==> src/rtl/sdram_tester.sv <==
// Walks every word address from 0 to LAST_ADDR: writes a pattern, then reads it back.
// Miscompares are counted. A stalled access is cut short by a watchdog.
module sdram_tester #(
  parameter logic [23:0] LAST_ADDR = 24'hFFFFFF,
  parameter logic [15:0] SEED      = 16'hACE1,
  parameter logic [15:0] TIMEOUT   = 16'd1000
) (
  input  logic        clk_i,
  input  logic        reset_i,
  input  logic        start_i,
  input  logic        mode_i,
  output logic        mem_req_o,
  input  logic        mem_ack_i,
  output logic        mem_we_o,
  output logic [24:1] mem_a_o,
  output logic [1:0]  mem_ds_o,
  output logic [15:0] mem_d_o,
  input  logic [15:0] mem_q_i,
  output logic        busy_o,
  output logic        done_o,
  output logic        pass_o,
  output logic        timeout_o,
  output logic [15:0] err_count_o,
  output logic [24:1] err_addr_o,
  output logic [15:0] err_exp_o,
  output logic [15:0] err_got_o
);

  localparam logic [2:0] IDLE     = 3'd0;
  localparam logic [2:0] WR_ISSUE = 3'd1;
  localparam logic [2:0] WR_WAIT  = 3'd2;
  localparam logic [2:0] RD_ISSUE = 3'd3;
  localparam logic [2:0] RD_WAIT  = 3'd4;
  localparam logic [2:0] DONE     = 3'd5;

  logic [2:0]  state_q, state_d;
  logic [24:1] addr_q, addr_d;
  logic [15:0] lfsr_q, lfsr_d;
  logic        mode_q, mode_d;
  logic        req_q, req_d;
  logic        we_q, we_d;
  logic [24:1] a_q, a_d;
  logic [15:0] d_q, d_d;
  logic [15:0] wd_q, wd_d;
  logic        done_q, done_d;
  logic        tmo_q, tmo_d;
  logic [15:0] errc_q, errc_d;
  logic [24:1] erra_q, erra_d;
  logic [15:0] erre_q, erre_d;
  logic [15:0] errg_q, errg_d;

  logic [15:0] pat;
  logic [15:0] lfsr_nxt;
  logic [15:0] wd_inc;
  logic        acked;
  logic        last;
  logic        is_rd;

  assign pat      = mode_q ? lfsr_q : (addr_q[16:1] ^ {8'h00, addr_q[24:17]});
  assign lfsr_nxt = {lfsr_q[14:0], lfsr_q[15] ^ lfsr_q[13] ^ lfsr_q[12] ^ lfsr_q[10]};
  assign wd_inc   = wd_q + 16'd1;
  assign acked    = (mem_ack_i == req_q);
  assign last     = (addr_q == LAST_ADDR);
  assign is_rd    = (state_q == RD_WAIT);

  always_comb begin
    state_d = state_q;
    addr_d  = addr_q;
    lfsr_d  = lfsr_q;
    mode_d  = mode_q;
    req_d   = req_q;
    we_d    = we_q;
    a_d     = a_q;
    d_d     = d_q;
    wd_d    = wd_q;
    done_d  = done_q;
    tmo_d   = tmo_q;
    errc_d  = errc_q;
    erra_d  = erra_q;
    erre_d  = erre_q;
    errg_d  = errg_q;
    case (state_q)
      IDLE, DONE: begin
        if (start_i) begin
          // Realign req to ack so a late ack from an aborted run cannot pair with our first request.
          req_d   = mem_ack_i;
          done_d  = 1'b0;
          tmo_d   = 1'b0;
          errc_d  = '0;
          erra_d  = '0;
          erre_d  = '0;
          errg_d  = '0;
          addr_d  = '0;
          lfsr_d  = SEED;
          mode_d  = mode_i;
          state_d = WR_ISSUE;
        end
      end
      WR_ISSUE, RD_ISSUE: begin
        a_d     = addr_q;
        d_d     = pat;
        we_d    = (state_q == WR_ISSUE);
        req_d   = ~req_q;
        wd_d    = '0;
        state_d = (state_q == WR_ISSUE) ? WR_WAIT : RD_WAIT;
      end
      WR_WAIT, RD_WAIT: begin
        if (acked) begin
          if (is_rd && (mem_q_i != pat)) begin
            if (errc_q == 16'd0) begin
              erra_d = addr_q;
              erre_d = pat;
              errg_d = mem_q_i;
            end
            if (errc_q != 16'hFFFF) errc_d = errc_q + 16'd1;
          end
          if (last) begin
            addr_d  = '0;
            lfsr_d  = SEED;
            state_d = is_rd ? DONE : RD_ISSUE;
            done_d  = is_rd;
          end else begin
            addr_d  = addr_q + 24'd1;
            lfsr_d  = lfsr_nxt;
            state_d = is_rd ? RD_ISSUE : WR_ISSUE;
          end
        end else begin
          wd_d = wd_inc;
          if (wd_inc == TIMEOUT) begin
            tmo_d   = 1'b1;
            done_d  = 1'b1;
            state_d = DONE;
          end
        end
      end
      default: state_d = IDLE;
    endcase
  end

  always_ff @(posedge clk_i) begin
    if (reset_i) begin
      state_q <= IDLE;
      addr_q  <= '0;
      lfsr_q  <= SEED;
      mode_q  <= 1'b0;
      req_q   <= mem_ack_i;
      we_q    <= 1'b0;
      a_q     <= '0;
      d_q     <= '0;
      wd_q    <= '0;
      done_q  <= 1'b0;
      tmo_q   <= 1'b0;
      errc_q  <= '0;
      erra_q  <= '0;
      erre_q  <= '0;
      errg_q  <= '0;
    end else begin
      state_q <= state_d;
      addr_q  <= addr_d;
      lfsr_q  <= lfsr_d;
      mode_q  <= mode_d;
      req_q   <= req_d;
      we_q    <= we_d;
      a_q     <= a_d;
      d_q     <= d_d;
      wd_q    <= wd_d;
      done_q  <= done_d;
      tmo_q   <= tmo_d;
      errc_q  <= errc_d;
      erra_q  <= erra_d;
      erre_q  <= erre_d;
      errg_q  <= errg_d;
    end
  end

  assign mem_req_o   = req_q;
  assign mem_we_o    = we_q;
  assign mem_a_o     = a_q;
  assign mem_ds_o    = 2'b11;
  assign mem_d_o     = d_q;
  assign busy_o      = (state_q != IDLE) && (state_q != DONE);
  assign done_o      = done_q;
  assign pass_o      = done_q && (errc_q == 16'd0) && !tmo_q;
  assign timeout_o   = tmo_q;
  assign err_count_o = errc_q;
  assign err_addr_o  = erra_q;
  assign err_exp_o   = erre_q;
  assign err_got_o   = errg_q;

endmodule

==> config.mk <==
export PLATFORM = ihp-sg13g2
export DESIGN_NAME = sdram_tester
export DESIGN_NICKNAME = d
export VERILOG_FILES = /design/src/rtl/sdram_tester.sv
export SDC_FILE = /design/constraint.sdc
export NUM_CORES = 1
export LEC_CHECK = 0
export BUFFER_PORTS_ARGS = -buffer_cell sg13g2_buf_2
export CORE_MARGIN = 22
export CORE_UTILIZATION = 51
export DETAILED_ROUTE_END_ITERATION = 8
export HOLD_SLACK_MARGIN = 0.06
export PLACE_DENSITY = 0.8
export SLEW_MARGIN = 0
export SYNTH_ARGS = -nofsm -noshare
export SYNTH_HDL_FRONTEND = slang
export SYNTH_SLANG_ARGS = --single-unit
export TNS_END_PERCENT = 50
==> constraint.sdc <==
create_clock -name clk_i -period 5.5 [get_ports clk_i]
set_clock_uncertainty 0.2 [all_clocks]
set_input_delay 1.1 -clock clk_i [delete_from_list [all_inputs] [get_ports clk_i]]
set_output_delay 1.1 -clock clk_i [all_outputs]
set_load 0.1 [all_outputs]
==> results.yml, run 1 <==
status:
  failed_checks: "fanout limit"
  status: "complete, but fails checks"
sta:
  drv_fanout: 1
  worst_pin_slew_ps: 408.2
  rsz0062_at_grt: "no"
  period_minus_slack_ps: 2754
  tns_ps: 0
  whs_ps: 82.85
  max_freq_mhz: 363.1
  drv_slew: 0
  setup_viol: 0
  fin_crit_sh_pct: 50.08
  final_hold_viol_count: 0
  slew_headroom_pct: 83.72
global_routing:
  grt_first_pass_wirelength_um: 53350
  grt_pass1_vias: 7684
  grt_usage_pct: 9.488
  gr-total-overflow: 0
  grt_antenna_before_repair: 0
  grt_max_degree: 17
logic_synthesis:
  ys_warn_count: 1
  syn_area_um2: 16140
  synth.top_cell.area_share_pct: 53.44
  synthTopCellsByCount: "dfrbpq_1, nand2_1, nor2_1"
  avgSynthCellArea_um2: 16.70
  synth.distinct_cells: 36
  ys_ff_latch: 176
  synth_ff_type: "dfrbpq_1"
  ys_seq_area_share_pct: 53.44
  synth_cells: 966
  synth_largest_area_cell: "dfrbpq_1"
  synthTopCellsByArea: "dfrbpq_1, nand2_1, nor2_1"
  synth.most_common_cell: "dfrbpq_1"
placed_design:
  hpwl_um: 27220
  gp_congestion: 0.5388
  placed_area_um2: 18240
  io_buffers: 138
die:
  die_h_um: 221.9
  die-area_um2: 49230
  die_w_um: 221.9
  ios: 141
  initial_core_util_pct: 52.25
  num_rows: 46
  tap_cells: 0
  core_um2: 30880
cells_and_area:
  final_nets: 1338
  antenna_cells: 0
  fin_area_um2: 19830
  syn2layout_area_growth_pct: 22.89
  drive_above_1_share_pct: 15.55
clocking:
  h-tree-depth: 5
  cts_buffers: 49
  cts-resized-gates: 0
  clock_latency_ps: 380
  clock-root-buffer: "buf_8"
  cts_setup_buffers: 0
  cts_buffer_depth: 3
  clkTransAtPathRegs_ps: 30
  cts_tree: "done"
  cts.sinks: 176
  cts_hold_buffers: 0
setup_path:
  cp_max_fo: 6
  cp_slowest_cell: "nand4_1"
  r2r_slack_ps: 2900
  critPathLaunchType: "flip-flop"
  cp_data_arrival_time_ps: 1450
  path_cells: "nor4_1 > nand4_1 > nor3_1 > buf_2"
  cp.required_ps: 4200
  slowest_delay_ps: 290
  worstSetupEndpointType: "output pin"
  critPathKind: "reg -> out"
routing:
  postRouteAntennaNets: 0
  wire_per_inst_um: 26.44
  post-route-drc-count: 0
  vias: 7499
  wl_um: 35190
  viasPerCell: 5.634
  wl_metal4_um: 1215
  wl_metal3_um: 15860
  metal2_length_um: 18060
  drt_iter0_markers: 452
  first_pass_iters: 5
  highest_layer: "Metal5"
power:
  p_per_area_nw_per_um2: 168.7
  ir_drop_mv: 2.185
  leakagePower_nw: 797.0
  p_total_mw: 3.345
run:
  drv_cap: 0
min_path:
  hp-class: "reg -> reg"
==> layout by cell type, fill, tap and decap left out, drive strengths merged, types with 11 or more instances in the layout <==
master,instances
a21o,14
a21oi,67
a22oi,17
and2,25
buf,249
dfrbpq,176
inv,76
mux2,22
nand2,143
nand3,26
nand4,14
nor2,107
nor3,34
nor4,11
o21ai,75
tiehi,178
xnor2,46
==> worst paths after layout <==
kind	start	endpoint	depth (start not counted)
setup reg to reg	mode_q	err_got_o[6]	11
setup / recovery	err_count_o[4]	pass_o	4
hold reg to reg	err_got_o[9]	err_got_o[9]	2
hold / removal	err_got_o[9]	err_got_o[9]	2
==> kinds of logic after synthesis <==
group | after synthesis | share of synthesized area [%]
AOI/OAI and AO/OA | 178 | 10.71
xor gates and xnor gates | 51 | 4.588
buffers and inverters | 137 | 7.501
DFF | 176 | 53.44
muxes | 22 | 2.474
other | 1 | 0.04498
and+or+nand+nor | 401 | 21.24
==> metal layers <==
metal / vias to the layer above / track usage [%]
Metal2: 3406 / 23.60
Metal5: - / 0
Metal3: 213 / 15.13
Metal4: 8 / 0.1911
Metal1: 3872 / -
==> area by class of cell <==
type / instances / area [µm²]
Fill cell: 1570 / 11050
Sequential cell: 176 / 8622
Multi-Input combinational cell: 652 / 6296
Timing Repair Buffer: 200 / 1702
Clock buffer: 49 / 1504
Tie cell: 178 / 1292
Inverter: 60 / 326.6
Clock inverter: 16 / 87.09
==> stage by stage <==
step	setup slack (ps)	std cells	util, %
after CTS	2718	1331	64.21
after global placement	2523	1266	59.06
after floorplan	2425	1143	-
final	2746	1331	64.21
after detailed placement	2432	1266	59.06
after global routing	2580	1331	64.21
==> critical path: cells and delay by family (launching register included) <==
family / cells / cell delay (ps)
simple gates: 3 / 610
flops: 1 / 220
buf+inv: 1 / 250
==> flip-flops by register name, summed over array words and instances (netlist names) <==
register and cells:
state_q 3, addr_q 24, err_addr_o 24, err_count_o 16, mode_q 1, mem_a_o 24, wd_q 16, done_o 1
mem_d_o 16, timeout_o 1, lfsr_q 16, err_exp_o 16, mem_req_o 1, mem_we_o 1, err_got_o 16
==> report_power, final <==
part           switching [mW]  internal (mW)
Combinational           0.210         0.0671
Sequential             0.0151           1.76
Clock                   0.423          0.872
(Power assumes the default switching activity.)
==> run 2: changes to the inputs <==
==> constraint.sdc (replaced) <==
create_clock -name clk_i -period 2.8 [get_ports clk_i]
set_clock_uncertainty 0.2 [all_clocks]
set_input_delay 0.56 -clock clk_i [delete_from_list [all_inputs] [get_ports clk_i]]
set_output_delay 0.56 -clock clk_i [all_outputs]
set_load 0.1 [all_outputs]
==> run 2 against run 1 <==
  * The run still ends with fanout limit unresolved
  * Sequential power is 97% higher
  * Die area stayed put
  * First-iteration DRC count is 6.2% lower
  * Routed wire length is 3.2% higher
  * Highest routed layer is now Metal4
  * Clock power is 96% higher
  * Register-to-register slack worse by 2800 ps
  * Worst hold slack worse by 0.82 ps
==> results.yml, run 2 (synthesized netlist as in run 1, its figures left out) <==
routing:
  wl_um: 36300
  wl_metal4_um: 1563
  postRouteAntennaNets: 0
  vias: 7564
  wl_metal3_um: 16390
  viasPerCell: 5.666
  post-route-drc-count: 0
  drt_iter0_markers: 424
  metal2_length_um: 18350
  wire_per_inst_um: 27.19
  highest_layer: "Metal4"
  first_pass_iters: 4
die:
  initial_core_util_pct: 52.25
  die-area_um2: 49230
  core_um2: 30880
  num_rows: 46
  die_h_um: 221.9
  ios: 141
  die_w_um: 221.9
  tap_cells: 0
cells_and_area:
  syn2layout_area_growth_pct: 23.19
  final_nets: 1342
  drive_above_1_share_pct: 15.66
  final_core_util_pct: 64.37
  antenna_cells: 0
  layout_common_cells: "tiehi, dfrbpq_1, nand2_1"
  fin_cells: 1335
  layout_commonest_cell: "tiehi"
  fin_area_um2: 19880
power:
  ir_drop_mv: 4.447
  leakagePower_nw: 794.4
  p_per_area_nw_per_um2: 331.3
sta:
  slew_headroom_pct: 74.23
  max_freq_mhz: 377.1
  drv_fanout: 1
  tns_ps: 0
  final_hold_viol_count: 0
  fin_crit_sh_pct: 94.72
  worst_pin_slew_ps: 646.1
  setup_viol: 0
  period_minus_slack_ps: 2652
  drv_slew: 0
  rsz0062_at_grt: "no"
setup_path:
  ff2ff_path_depth: 11
  cp.required_ps: 2830
  critPathKind: "reg -> reg"
  cp_data_arrival_time_ps: 2680
  worstSetupEndpointType: "flip-flop"
  cp_max_fo: 8
  r2r-end: "err_exp_o[1]"
  worstReg2RegStart: "mode_q"
  r2r_slack_ps: 150
  critPathLaunchType: "flip-flop"
clocking:
  clock-root-buffer: "buf_8"
  cts.sinks: 176
  clkTransAtPathRegs_ps: 30
  cts-resized-gates: 0
  h-tree-depth: 5
  cts_setup_buffers: 0
  cts_tree: "done"
  cts_buffers: 49
  cts_hold_buffers: 0
  clock_latency_ps: 380
  cts_buffer_depth: 3
global_routing:
  gr-total-overflow: 0
  grt_usage_pct: 9.908
  grt_max_degree: 17
  grt_antenna_before_repair: 0
  grt_pass1_vias: 7711
  grt_first_pass_wirelength_um: 55250
min_path:
  hp-class: "reg -> reg"
  min-delay-start: "err_addr_o[6]"
  min_to: "err_addr_o[6]"
  min_path_cells: 2
placed_design:
  placed_area_um2: 18290
  gp_congestion: 0.5469
  io_buffers: 138
  dp.cells: 1270
  hpwl_um: 28490
status:
  failed_checks: "fanout limit"
  status: "complete, but fails checks"
run:
  drv_cap: 0
==> run 2: cell types whose count changed in the layout (fill, tap and decap cells not counted), sizes merged <==
cell  delta
buf      +4
==> run 2: where the power goes <==
| group | switching (mW) | internal [mW] | total, mW |
|---|---|---|---|
| registers | 0.0271 | 3.45 | 3.48 |
| logic | 0.427 | 0.132 | 0.560 |
| clock network | 0.834 | 1.71 | 2.55 |
==> run 2: stage by stage <==
stage | total power, mW | worst slack [ps] | hold slack, ps
final | 6.585 | 147.9 | 82.03
after floorplan | 3.930 | 264.5 | 66.72
after global placement | 4.046 | 339.8 | 70.58
after detailed placement | 4.054 | 188.0 | 75.11
after CTS | 6.590 | 224.0 | 82.77
after global routing | 6.756 | 5.155 | 90.95
==> run 2: how the worst max path moves through the flow <==
| stage | startpoint | end | slack, ps |
|---|---|---|---|
| finish | mode_q | err_exp_o[1] | 150 |
| global route | mode_q | err_exp_o[1] | 5 |
| CTS | mode_q | err_exp_o[1] | 220 |
| detailed placement | mem_q_i[2] | err_exp_o[1] | 190 |
| global placement | mem_q_i[2] | err_addr_o[8] | 340 |
| floorplan | err_count_o[0] | pass_o | 260 |
==> run 2: final cells by class <==
class / instances / area, µm²
inverter: 60 / 326.6
clock inverter: 16 / 87.09
tie: 178 / 1292
multi-input combinational: 652 / 6296
fill: 1565 / 11000
timing repair buffer: 204 / 1749
clock buffer: 49 / 1504
sequential: 176 / 8622
==> run 2: worst max-delay path: stages, from the launching register on <==
cell	delay, ps
dfrbpq_1	190
buf_1	150
buf_1	150
buf_1	160
mux2_1	210
nand2b_1	90
nand4_1	70
or3_1	210
nand4_1	580
buf_8	230
buf_1	130
o21ai_1	150
==> run 2: metal layers <==
metal	GRT usage, %	vias to the layer above
Metal1	-	3889
Metal2	24.75	3423
Metal3	15.63	252
Metal4	0.3184	0
Metal5	0	-
==> run 3: changes to the inputs <==
==> constraint.sdc (replaced) <==
create_clock -name clk_i -period 3.1 [get_ports clk_i]
set_clock_uncertainty 0.2 [all_clocks]
set_input_delay 0.62 -clock clk_i [delete_from_list [all_inputs] [get_ports clk_i]]
set_output_delay 0.62 -clock clk_i [all_outputs]
set_load 0.1 [all_outputs]
==> run 3 against run 2 <==
  * The flow still finishes with violations (fanout limit)
  * Utilization is 0.15 points lower
  * Routed wire length shrank 2.8%
  * Global-route usage shrank 0.32 points
  * Critical endpoint is now err_addr_o[23]
  * Fmax shrank 1.2%
  * Critical path type unchanged
  * Via count fell by 0.66%
  * Setup slack improved by 270 ps
  * First-iteration DRC count down 14%
==> results.yml, run 3 (synthesized netlist as in run 1, its figures left out) <==
status:
  status: "complete, but fails checks"
  failed_checks: "fanout limit"
die:
  die_w_um: 221.9
  initial_core_util_pct: 52.25
  core_um2: 30880
  die-area_um2: 49230
  tap_cells: 0
  ios: 141
  num_rows: 46
  die_h_um: 221.9
setup_path:
  r2r-end: "err_addr_o[23]"
  path_common_cell: "buf_1"
  ff2ff_path_depth: 11
  crit_path_end: "err_addr_o[23]"
  slowest_delay_ps: 550
  path_cells: "buf_1 > buf_1 > inv_1 > a21oi_1 > a22oi_1 > nand4_1 > or3_1 > nand4_1 > buf_1 > buf_1 > o21ai_1"
  cp_max_fo: 8
  worstSetupEndpointType: "flip-flop"
  critPathLaunchType: "flip-flop"
  cp.required_ps: 3130
  r2r_slack_ps: 420
  cpLargestDelayFamily: "simple AND/OR/NAND/NOR gates"
  cp_slowest_cell: "nand4_1"
  cp_num_cells: 11
  cp_data_arrival_time_ps: 2720
  crit_buf_inv: 5
  critPathKind: "reg -> reg"
  worstReg2RegStart: "mode_q"
  cp-startpoint: "mode_q"
cells_and_area:
  layout_commonest_cell: "tiehi"
  final_nets: 1338
  antenna_cells: 0
  syn2layout_area_growth_pct: 22.91
  layout_common_cells: "tiehi, dfrbpq_1, nand2_1"
  drive_above_1_share_pct: 15.63
power:
  p_per_area_nw_per_um2: 299.6
  ir_drop_mv: 5.721
  leakagePower_nw: 801.8
sta:
  drv_fanout: 1
  max_freq_mhz: 372.5
  rsz0062_at_grt: "no"
  worst_pin_slew_ps: 599.0
  whs_ps: 80.65
  period_minus_slack_ps: 2685
  setup_viol: 0
  slew_headroom_pct: 76.11
  fin_crit_sh_pct: 86.61
  tns_ps: 0
  final_hold_viol_count: 0
  drv_slew: 0
clocking:
  clock-root-buffer: "buf_8"
  clock_latency_ps: 380
  cts-resized-gates: 0
  cts_setup_buffers: 0
  cts_tree: "done"
  cts_hold_buffers: 0
  clkTransAtPathRegs_ps: 30
  cts_buffer_depth: 3
  h-tree-depth: 5
  cts.sinks: 176
  cts_buffers: 49
global_routing:
  gr-total-overflow: 0
  grt_antenna_before_repair: 0
  grt_usage_pct: 9.585
  grt_pass1_vias: 7694
  grt_first_pass_wirelength_um: 53880
  grt_max_degree: 17
routing:
  vias: 7514
  first_pass_iters: 4
  post-route-drc-count: 0
  wire_per_inst_um: 26.51
  viasPerCell: 5.645
  postRouteAntennaNets: 0
  wl_um: 35290
  drt_iter0_markers: 366
placed_design:
  io_buffers: 138
  hpwl_um: 27360
  gp_congestion: 0.5436
min_path:
  hp-class: "reg -> reg"
  min-delay-start: "err_got_o[5]"
run:
  drv_cap: 0
[run 3: cell types whose count changed in the layout (fill, tap and decap cells not counted)]
cell   previous run  this run
buf_1            64        61
buf_8            34        33
[run 3: metrics by stage]
stage               utilization (%)  std cells  total power, mW  worst slack (ps)  area, µm²
global route                  64.22       1331            6.105             154.2      19830
floorplan                         -       1143            3.550             504.5      17420
global placement              59.07       1266            3.646             455.9      18240
detailed placement            59.07       1266            3.657             337.5      18240
CTS                           64.22       1331            5.953             461.9      19830
finish                        64.22       1331            5.942             415.1      19830
[run 3: layout make-up]
class / count / area, µm²
Sequential cell: 176 / 8622
Timing Repair Buffer: 200 / 1704
Clock buffer: 49 / 1504
Fill cell: 1547 / 11050
Inverter: 60 / 326.6
Clock inverter: 16 / 87.09
Tie cell: 178 / 1292
Multi-Input combinational cell: 652 / 6296
[run 3: worst min-delay path: cells and delay by family (launching register included)]
kind	cells	cell delay [ps]
simple gates	1	40
flops	1	170
compound gates	1	40
[run 3: layer usage]
layer   share of wire, %  vias up  wire length [µm]  global-route usage [%]
Metal1                 -     3872                 -                       -
Metal4               3.0        2              1043                       0
Metal3                46      198             16310                   15.58
Metal5             0.023        -                 8                       0
Metal2                51     3442             17930                   23.66
[run 3: power by group]
part / switching, mW / total, mW / internal, mW
Clock: 0.755 / 2.30 / 1.55
Sequential: 0.0255 / 3.14 / 3.12
Combinational: 0.378 / 0.497 / 0.119
Total: 1.16 / 5.94 / 4.78
[run 3: how the worst min path moves through the flow]
stage | endpoint | depth (start not counted)
3_3_place_gp | err_got_o[9] | 2
4_1_cts | err_got_o[8] | 2
3_5_place_dp | err_got_o[8] | 2
5_1_grt | err_addr_o[20] | 2
2_1_floorplan | wd_q[6] | 2
6_report | err_got_o[5] | 2
